$ cat src/rtl/vote_pkg.sv
// Shared types and constants for the 4-voter session controller and classifier.
package vote_pkg;

    localparam int NUM_VOTERS = 4;

    localparam logic [2:0] DEC_LOW  = 3'b100;
    localparam logic [2:0] DEC_TIE  = 3'b010;
    localparam logic [2:0] DEC_HIGH = 3'b001;

    typedef enum logic [1:0] {
        IDLE,
        COLLECT,
        DECIDE,
        RESULT
    } state_t;

    function automatic logic [2:0] popcount(input logic [NUM_VOTERS-1:0] bits);
        logic [2:0] cnt;
        cnt = '0;
        for (int unsigned i = 0; i < NUM_VOTERS; i++) begin
            cnt = cnt + 3'(bits[i]);
        end
        return cnt;
    endfunction

endpackage

$ cat src/rtl/vote_classify.sv
// Combinational ballot classifier: 0-1 yes -> low, 2 -> tie, 3-4 -> high.
module vote_classify
    import vote_pkg::*;
(
    input  logic [NUM_VOTERS-1:0] ballot,
    output logic [2:0]            dec
);

    logic [2:0] yes_cnt;

    always_comb begin
        yes_cnt = popcount(ballot);
        if (yes_cnt <= 3'd1) begin
            dec = DEC_LOW;
        end else if (yes_cnt == 3'd2) begin
            dec = DEC_TIE;
        end else begin
            dec = DEC_HIGH;
        end
    end

endmodule

$ cat src/rtl/vote_session_ctrl.sv
// Voting session sequencer: collect one vote per voter, close on all-voted or
// timeout, classify and strobe a one-hot decision. TIE_REVOTE_EN enables tie re-votes.
module vote_session_ctrl
    import vote_pkg::*;
#(
    parameter int TIMEOUT_CYCLES = 16,
    parameter int MAX_REVOTES    = 2
) (
    input  logic                  clk,
    input  logic                  rst,
    input  logic                  start_i,
    input  logic [NUM_VOTERS-1:0] vote_valid_i,
    input  logic [NUM_VOTERS-1:0] vote_bit_i,
    output logic [NUM_VOTERS-1:0] vote_ready_o,
    output logic                  busy_o,
    output logic                  dec_valid_o,
    output logic [2:0]            dec_o,
    output logic                  timeout_o,
    output logic [1:0]            round_o
);

    localparam int            TW         = $clog2(TIMEOUT_CYCLES);
    localparam logic [TW-1:0] TIMER_LAST = TW'(TIMEOUT_CYCLES - 1);

`ifdef TIE_REVOTE_EN
    localparam bit REVOTE_EN = 1'b1;
`else
    localparam bit REVOTE_EN = 1'b0;
`endif

    state_t                  state;
    logic [NUM_VOTERS-1:0]   ballot;
    logic [NUM_VOTERS-1:0]   voted;
    logic [TW-1:0]           timer;
    logic [1:0]              round;
    logic                    timed_out;
    logic [NUM_VOTERS-1:0]   accept;
    logic [NUM_VOTERS-1:0]   voted_next;
    logic [2:0]              cls_dec;
    logic                    revote_ok;

    vote_classify u_classify (
        .ballot (ballot),
        .dec    (cls_dec)
    );

    assign vote_ready_o = (state == COLLECT) ? ~voted : '0;
    assign busy_o       = (state != IDLE);
    assign accept       = vote_valid_i & vote_ready_o;
    assign voted_next   = voted | accept;
    assign revote_ok    = REVOTE_EN && (round < 2'(MAX_REVOTES));

`ifdef TIE_REVOTE_EN
    assign round_o = round;
`else
    assign round_o = '0;
`endif

    always_ff @(posedge clk or posedge rst) begin
        if (rst) begin
            state       <= IDLE;
            ballot      <= '0;
            voted       <= '0;
            timer       <= '0;
            round       <= '0;
            timed_out   <= 1'b0;
            dec_valid_o <= 1'b0;
            dec_o       <= '0;
            timeout_o   <= 1'b0;
        end else begin
            dec_valid_o <= 1'b0;
            case (state)
                IDLE: begin
                    if (start_i) begin
                        state     <= COLLECT;
                        ballot    <= '0;
                        voted     <= '0;
                        timer     <= '0;
                        round     <= '0;
                        timed_out <= 1'b0;
                        dec_o     <= '0;
                        timeout_o <= 1'b0;
                    end
                end
                COLLECT: begin
                    ballot <= (ballot & ~accept) | (vote_bit_i & accept);
                    voted  <= voted_next;
                    // A full mask wins over expiry in the same cycle, so no timeout flag.
                    if (voted_next == '1) begin
                        state     <= DECIDE;
                        timed_out <= 1'b0;
                    end else if (timer == TIMER_LAST) begin
                        state     <= DECIDE;
                        timed_out <= 1'b1;
                    end else begin
                        timer <= timer + 1'b1;
                    end
                end
                DECIDE: begin
                    if ((cls_dec == DEC_TIE) && revote_ok) begin
                        state  <= COLLECT;
                        ballot <= '0;
                        voted  <= '0;
                        timer  <= '0;
                        round  <= round + 2'd1;
                    end else begin
                        state       <= RESULT;
                        dec_valid_o <= 1'b1;
                        dec_o       <= cls_dec;
                        timeout_o   <= timed_out;
                    end
                end
                RESULT: begin
                    state <= IDLE;
                end
                default: begin
                    state <= IDLE;
                end
            endcase
        end
    end

endmodule

$ cat config.mk
export PLATFORM = ihp-sg13g2
export DESIGN_NAME = vote_session_ctrl
export DESIGN_NICKNAME = d
export VERILOG_FILES = /design/src/rtl/vote_pkg.sv /design/src/rtl/vote_classify.sv /design/src/rtl/vote_session_ctrl.sv
export SDC_FILE = /design/constraint.sdc
export NUM_CORES = 1
export LEC_CHECK = 0
export BUFFER_PORTS_ARGS = -buffer_cell sg13g2_buf_4
export CORE_AREA = 20 20 83 86
export DETAILED_ROUTE_END_ITERATION = 10
export DIE_AREA = 0 0 103 106
export GPL_TIMING_DRIVEN = 1
export PLACE_DENSITY = 0.73
export SLEW_MARGIN = 15
export SYNTH_ARGS = -nofsm -noshare
export SYNTH_HDL_FRONTEND = slang
export SYNTH_SLANG_ARGS = --single-unit
$ cat constraint.sdc
create_clock -name clk -period 1.4 [get_ports clk]
set_clock_uncertainty 0.2 [all_clocks]
set_input_delay 0.07 -clock clk [delete_from_list [all_inputs] [get_ports clk]]
set_output_delay 0.07 -clock clk [all_outputs]
set_load 0.05 [all_outputs]
Word level (Yosys, flattened, before mapping)
Index checks and enable logic that the tools add are counted.
- register bits: 20
- latch bits: 0
- bits in writable memories: 0
- memory bits (read-only): 0
- input port bits: 11
- word-level logic and storage cells: 60
- memories: 0
- add/subtract/negate cells: 4
- $mul: 0
- divide/modulo/power cells: 0
- order comparisons: 1
- eq/ne operators: 10
- shift-type cells: 0
- muxes and demuxes: 21
- bitwise logic cells: 7
- reductions and logical operators: 9
- operator list (kind ; count):
    4-bit one-hot mux with 2 select lines ; 3
    4-bit two-way mux ; 4
    4-bit AND ; 3
    4-bit == test, second input constant ; 2
    2-bit two-way mux ; 4
    4-bit inverter ; 2
    4-bit bitwise OR ; 2
    2-bit one-hot mux with 4 select lines ; 1
    3-bit by 1-bit adder with 3-bit output ; 2
    3-bit two-way mux ; 2
    2-bit inequality test, second input constant ; 3
    3-bit one-hot mux with 2 select lines ; 1
    2-bit AND reduction ; 3
    2-bit nonzero test ; 3
    4-bit by 1-bit adder with 4-bit output, second input constant ; 1
    2-bit == test, second input constant ; 2
    1-bit two-way mux ; 4
    1-bit one-hot mux with 2 select lines ; 2
    4-bit AND reduction ; 1
    3-bit by 2-bit == test with 1-bit output, second input constant ; 1
    3-bit by 1-bit <= comparator with 1-bit output, second input constant ; 1
    3-bit by 1-bit inequality test with 1-bit output, second input constant ; 1
    3-bit AND reduction ; 1
    1-bit by 1-bit adder with 2-bit output ; 1
    other kinds (2) ; 2

Logic depth before layout (Yosys ltp)
Gate-level depths: netlist of the first run.
- depth after elaboration: 7
- gate-level depth with buffers: 5
- depth with buffers taken out: 5

By module
Synthesis of the first run repeated with hierarchy kept, for this count alone.
- cells, all modules: 118
- area total of the unflattened synthesis: 1888.6 µm²
- modules (own cells, without submodules) (module ; times used ; cells each ; area an instance (µm²) ; sequential area each (µm²)):
    vote_session_ctrl ; 1 ; 104 ; 1759.8 ; 979.8
    vote_classify ; 1 ; 14 ; 128.8 ; 0.0

Worst setup path after synthesis of the first run
No wires, ideal clock.
- path kind: register -> register
- start point: register state[1]
- end point: register ballot[2]
- library setup time: 0.117 ns
- arrival time: 0.994 ns
- data required time: 1.083 ns
- path slack: 0.089 ns
- stages on the path, launching flop included: 5
- buffers on the path: 0
- cells stage by stage: dfrbpq_1 nand2b_2 nor2_1 and3_1 a21o_1
- longest elaborated chain between the ends: 7
- elaborated cells on any way between the ends: 12
- RTL lines (element ; line ; RTL):
    from (decl) ; vote_session_ctrl.sv:31 ; state_t state;
    from (signal assigned) ; vote_session_ctrl.sv:61 ; state <= IDLE;
    from (signal assigned) ; vote_session_ctrl.sv:75 ; state <= COLLECT;
    from (signal assigned) ; vote_session_ctrl.sv:90 ; state <= DECIDE;
    2-bit by 1-bit == test with 1-bit output * ; vote_session_ctrl.sv:47 ; assign vote_ready_o = (state == COLLECT) ? ~voted : '0;
    4-bit two-way mux * ; vote_session_ctrl.sv:47 ;
    via vote_ready_o[2] ; vote_session_ctrl.sv:14 ; output logic [NUM_VOTERS-1:0] vote_ready_o,
    4-bit AND * ; vote_session_ctrl.sv:49 ; assign accept = vote_valid_i & vote_ready_o;
    4-bit inverter ; vote_session_ctrl.sv:86 ; ballot <= (ballot & ~accept) | (vote_bit_i & accept);
    4-bit AND ; vote_session_ctrl.sv:86 ;
    4-bit bitwise OR * ; vote_session_ctrl.sv:86 ;
    4-bit one-hot mux with 2 select lines * ; vote_session_ctrl.sv:72 ; case (state)
    to (signal assigned) ; vote_session_ctrl.sv:86 ;
    to (decl) ; vote_session_ctrl.sv:32 ; logic [NUM_VOTERS-1:0] ballot;
The timed path passes the listed nets; every way through them passes the cells marked *.
A chain may end at the register's enable or synchronous reset.

Final worst setup path of the first run
- start point: input port vote_valid_i[1]
- end point: register timer[0]
- longest elaborated chain between the ends: 5
- RTL lines (element ; line ; RTL):
    from (decl) ; vote_session_ctrl.sv:12 ; input logic [NUM_VOTERS-1:0] vote_valid_i,
    4-bit AND ; vote_session_ctrl.sv:49 ;
    4-bit bitwise OR ; vote_session_ctrl.sv:50 ; assign voted_next = voted | accept;
    4-bit == test ; vote_session_ctrl.sv:89 ; if (voted_next == '1) begin
    2-bit inequality test (no line) ; -- ;
    4-bit AND reduction (no line) ; -- ;
    to (signal assigned) ; vote_session_ctrl.sv:96 ; timer <= timer + 1'b1;
    to (decl) ; vote_session_ctrl.sv:34 ; logic [TW-1:0] timer;
Every way passes these cells.

==> results.yml, run 1 <==
synth:
  synth-seq-cells: 20
  synth_top_flop_cell: "dfrbpq_1"
  yosysTopAreaCellShare_pct: 51.7
  synth.avg_cell_area_um2: 16.1
  yosysSeqAreaShare_pct: 51.7
  synth.largest_area_cell: "dfrbpq_1"
  yosys.cell_count.top_type: "dfrbpq_1"
  synth_commonest_cells: "dfrbpq_1, nor2_1, a21oi_1, inv_1, nand2_1"
  ys_warn_count: 1
  synthesis.area_um2: 1890
  ys_types: 28
  synthCells: 118
  synthTopCellsByArea: "dfrbpq_1, nor2_1, a21oi_1"
grt:
  antenna_found_initial: 0
  grt_max_degree: 9
  grtUsageTotal_pct: 4.59
  grt_first_pass_wirelength_um: 5270
  grt-ovfl-total: 0
  grt_pass1_vias: 867
worst_setup_path:
  crit_path_start_kind: "input pin"
  crit_fanout: 8
  crit_required_ns: 1.28
  crit_buf_inv: 2
  cp_slowest_cell: "dlygate4sd3_1"
  end_kind: "flop"
  cp.arrival_ns: 1.09
  path_class: "in2reg"
  path_cells: "dlygate4sd3_1 -> buf_4 -> nor2_1 -> or4_1 -> and2_2 -> mux2_1"
  cp_top_family: "simple AND/OR/NAND/NOR gates"
  crit_path_max_incr_delay_ns: 0.35
final_layout:
  nNetsFinal: 164
  diodes: 0
  stdcell_area_um2: 2350
  layout-drive-gt1-share_pct: 20.5
  instances_no_fill: 151
  n_fill_cell: 196
  syn2layout_area_growth_pct: 23.9
floorplan:
  tap-cell-count: 0
  die_y_um: 106
  die_width_um: 103
  start_util_pct: 50.2
  core_area_um2: 3770
  ios: 23
  die_area_um2: 10900
  std_cell_rows: 16
route:
  drt-total-wl_um: 3400
  wl_per_cell_um: 22.5
  wl_metal2_um: 1790
  dr.pass1.iters: 4
  vias_per_cell: 5.75
  route.metal3.wl_um: 1540
  antenna_left: 0
  drt_iter0_markers: 60
  drc: 0
  top_layer_used: "Metal4"
  vias: 868
  dr_wl_metal4_um: 70
pwr:
  max-vdd-ir-drop_uv: 15300
  power.leakage_nw: 105
  p_per_area_nw_per_um2: 1020
timing:
  period_minus_slack_ns: 1.20
  worstMarginPinSlew_ns: 0.250
  whs_ns: 0.00573
  period_share_pct: 85.9
  finalSetupViolations: 0
  fin_setup_tns_ns: 0
  rsz0062_at_grt: "no"
  fmax_mhz: 832
  slew_headroom_pct: 90.0
  drv_fanout: 0
  finalHoldViolations: 0
  finalMaxSlewViolations: 0
placed_design:
  port_buffers: 20
  placed_cells: 138
  placedInstanceArea_um2: 2170
  dp_hpwl_um: 2630
  place.gp.congestion: 0.531
clock_tree:
  cts_tree: "built"
  cts_max_path_buffers: 2
  cts_htree_levels: 2
  root_buffer: "buf_2"
  cts_made_buffers: 5
  insertion_delay_ns: 0.19
  cts.sinks: 20
  clkSlewWorstSetupHoldPaths_ns: 0.06
worst_hold_path:
  hp-class: "in2reg"
run:
  maxCapViolations: 0
run_status:
  status: "completed"
## layout by cell type, fill, tap and decap left out, drive strengths merged, types with 4 or more instances in the layout
| cell | n |
|---|---|
| buf | 28 |
| dfrbpq | 20 |
| nor2 | 18 |
| a21oi | 12 |
| inv | 11 |
| nand2 | 8 |
| dlygate4sd3 | 8 |
| o21ai | 6 |
| nor2b | 5 |
| a22oi | 4 |
| nand3b | 4 |
## through the flow
step / util [%] / power [mW] / setup WS (ns)
after floorplan: - / 1.95 / 0.0886
after global placement: 57.5 / 2.19 / 0.322
after detailed placement: 57.5 / 2.22 / 0.301
after CTS: 62.2 / 2.41 / 0.214
after global routing: 62.2 / 2.53 / 0.170
final: 62.2 / 2.40 / 0.197
## routing by layer
| metal | vias to the layer above | global-route usage, % |
|---|---|---|
| Metal1 | 477 | - |
| Metal2 | 379 | 12.0 |
| Metal3 | 12 | 7.11 |
| Metal4 | 0 | 0 |
| Metal5 | - | 0 |
## cell type report
cell class	instances	area [µm²]	share of cell area, %
flip-flops and latches	20	980	41.7
multi-input cells	82	804	34.2
repair buffers	31	445	18.9
inverters	11	59.9	2.55
clock buffers	5	45.4	1.93
tie cells	2	14.5	0.618
## registers in the layout, summed over array words and instances (netlist names)
name         count
timeout_o        1
dec_o            3
dec_valid_o      1
timer            4
timed_out        1
ballot           4
state            2
voted            4
## power breakdown
part,switching [mW],internal [mW]
registers,0.136,1.12
logic,0.555,0.407
clock network,0.116,0.0710
total,0.807,1.59
## cell families after synthesis
logic type | synth area share, %
buf+inv | 5.46
flops | 51.7
mux | 2.87
other cells | 0.383
xor+xnor | 0.766
compound gates | 13.7
simple gates | 25.1
## what timing repair did
action | CTS | global route
endpoints found under the hold margin | 8 | 0
gates resized for setup | 0 | 0
hold buffers | 8 | 0
setup buffers | 0 | 0
## path summary, 6_finish.rpt
path                                  from         to  slack, ns  cells past startpoint
max                        vote_valid_i[1]   timer[0]       0.20                      6
min                                start_i   state[0]      0.006                      3
max reg2reg                       state[1]   timer[0]       0.27                      4
min reg2reg                       dec_o[1]   dec_o[1]       0.09                      2
max in group asynchronous              rst   timer[3]       0.72                      3
min in group asynchronous              rst  timeout_o       0.04                      2
## worst min-delay path, stage by stage
cell and delay [ns]:
buf_4 0.07, o21ai_1 0.13, nand2b_1 0.06
(Power assumes the default switching activity.)
==> run 2, diff against run 1 <==
CELL_PAD_IN_SITES_DETAIL_PLACEMENT = 0   (was not set)
CELL_PAD_IN_SITES_GLOBAL_PLACEMENT = 2   (was not set)
CORE_AREA = not set   (was 20 20 83 86)
CORE_MARGIN = 20   (was not set)
CORE_UTILIZATION = 35   (was not set)
DIE_AREA = not set   (was 0 0 103 106)
PLACE_DENSITY = not set   (was 0.73)
PLACE_DENSITY_LB_ADDON = 0.1   (was not set)
==> run 2 against run 1 <==
Effect of this change:
- combinational power hardly changed
- final area grew 1.8%
- cell count increased by 0.66%
- sequential power hardly changed
- core utilization down 14 points
- clock-buffer cell count unchanged
- setup slack lost 0.047 ns
- wire length increased by 5.7%
- flip-flop and latch count is the same
- via count grew 1.5%
- die area is 18% higher
==> results.yml, run 2 (synthesis gave the netlist of run 1 again) <==
run_status:
  status: "completed"
grt:
  antenna_found_initial: 0
  busiest_layer: "Metal2"
  use_metal4_pct: 0
  grt_first_pass_wirelength_um: 5800
  grt-ovfl-total: 0
  grt_max_degree: 9
  grtUsagemetal3_pct: 7.24
  grtUsageTotal_pct: 4.19
  grt_pass1_vias: 956
  metal2_usage_pct: 9.81
final_layout:
  top_regs: "ballot (4), timer (4), voted (4)"
  nNetsFinal: 165
  layout-drive-gt1-share_pct: 19.7
  syn2layout_area_growth_pct: 26.1
  stdcell_area_um2: 2390
  final_common_cell: "buf_4"
  layout_common_cells: "buf_4, dfrbpq_1, nor2_1, a21oi_1, inv_1"
  n_fill_cell: 300
  fin_util_pct: 48.1
  diodes: 0
worst_setup_path:
  crit_required_ns: 1.27
  cp.arrival_ns: 1.12
  r2r-start: "voted[1]"
  crit_fanout: 8
  rr_worst_depth: 4
  r2r_slack_ns: 0.23
  path_class: "in2reg"
  crit_end: "timer[0]"
  crit_path_start_kind: "input pin"
  startpoint: "vote_valid_i[3]"
  rr_endpoint: "timer[0]"
  end_kind: "flop"
pwr:
  swShare_pct: 33.2
  max-vdd-ir-drop_uv: 6890
  p_per_area_nw_per_um2: 1040
  intPower_mw: 1.66
  power.leakage_nw: 175
  power.switching_mw: 0.823
  pwr-share-seq_pct: 51.1
  power_frac_comb_pct: 38.8
  power.share.clock_pct: 10.1
worst_hold_path:
  hp-class: "in2reg"
route:
  drc: 0
  wl_per_cell_um: 23.6
  antenna_left: 0
  vias: 881
  drt-total-wl_um: 3590
  dr.pass1.iters: 4
  vias_per_cell: 5.80
  drt_iter0_markers: 46
clock_tree:
  clkSlewWorstSetupHoldPaths_ns: 0.04
  cts_max_path_buffers: 2
  cts_made_buffers: 5
  cts_tree: "built"
  insertion_delay_ns: 0.18
  root_buffer: "buf_4"
  cts.sinks: 20
  cts_htree_levels: 2
  cts_setup_buffers: 0
placed_design:
  placedInstanceArea_um2: 2170
  dp_hpwl_um: 2810
  port_buffers: 20
  place.gp.congestion: 0.527
floorplan:
  die_area_um2: 12900
  std_cell_rows: 18
  ios: 23
  start_util_pct: 38.2
  die_width_um: 114
  die_y_um: 114
  tap-cell-count: 0
  core_area_um2: 4960
timing:
  slew_headroom_pct: 90.1
  finalMaxSlewViolations: 0
  fmax_mhz: 800
  rsz0062_at_grt: "no"
  finalSetupViolations: 0
  fin_setup_tns_ns: 0
  finalHoldViolations: 0
  drv_fanout: 0
  whs_ns: 0.0155
  period_minus_slack_ns: 1.25
  worstMarginPinSlew_ns: 0.249
  period_share_pct: 89.3
run:
  maxCapViolations: 0
[run 2: power groups by stage]
stage	logic, mW	clock network, mW	registers [mW]
after global placement	0.945	0	1.27
final	0.962	0.252	1.27
after detailed placement	0.953	0	1.28
after CTS	0.974	0.260	1.27
after floorplan	0.651	0	1.30
after global routing	1.06	0.283	1.30
[run 2: layer usage]
layer | vias to the layer above | part of all wire, % | routed length (µm)
Metal5 | - | 0 | 0
Metal4 | 0 | 0.81 | 29
Metal3 | 7 | 49 | 1780
Metal2 | 396 | 50 | 1780
Metal1 | 478 | - | -
[run 2: worst min-delay path by stage]
stage / slack [ns] / cells after the start / endpoint / from
2_1_floorplan: -0.01 / 2 / voted[0] / vote_valid_i[0]
3_3_place_gp: 0.06 / 2 / ballot[1] / vote_bit_i[1]
3_5_place_dp: 0.06 / 2 / ballot[1] / vote_bit_i[1]
4_1_cts: 0.01 / 4 / timer[3] / start_i
5_1_grt: 0.04 / 3 / state[0] / start_i
6_report: 0.02 / 4 / timer[3] / start_i
[run 2: area by class of cell]
class | count | area (µm²) | share of cell area [%]
sequential | 20 | 980 | 41.0
multi-input combinational | 82 | 804 | 33.6
timing repair buffer | 32 | 459 | 19.2
clock buffer | 5 | 72.6 | 3.04
inverter | 11 | 59.9 | 2.51
tie | 2 | 14.5 | 0.607
[run 2: repair_timing]
action,CTS,global route
hold buffers,9,0
resized for setup,0,0
hold endpoints to repair,12,0
[run 2: stage by stage]
step	power, mW	worst slack, ns	std cells
after floorplan	1.95	0.0886	119
after global placement	2.22	0.271	138
after detailed placement	2.23	0.251	138
after CTS	2.50	0.166	152
after global routing	2.64	0.124	152
final	2.48	0.150	152
[run 2: critical path, stage by stage]
cell and delay, ns:
dlygate4sd3_1 0.35, buf_4 0.09, nor2_1 0.03, or4_1 0.31
and2_2 0.15, mux2_1 0.11
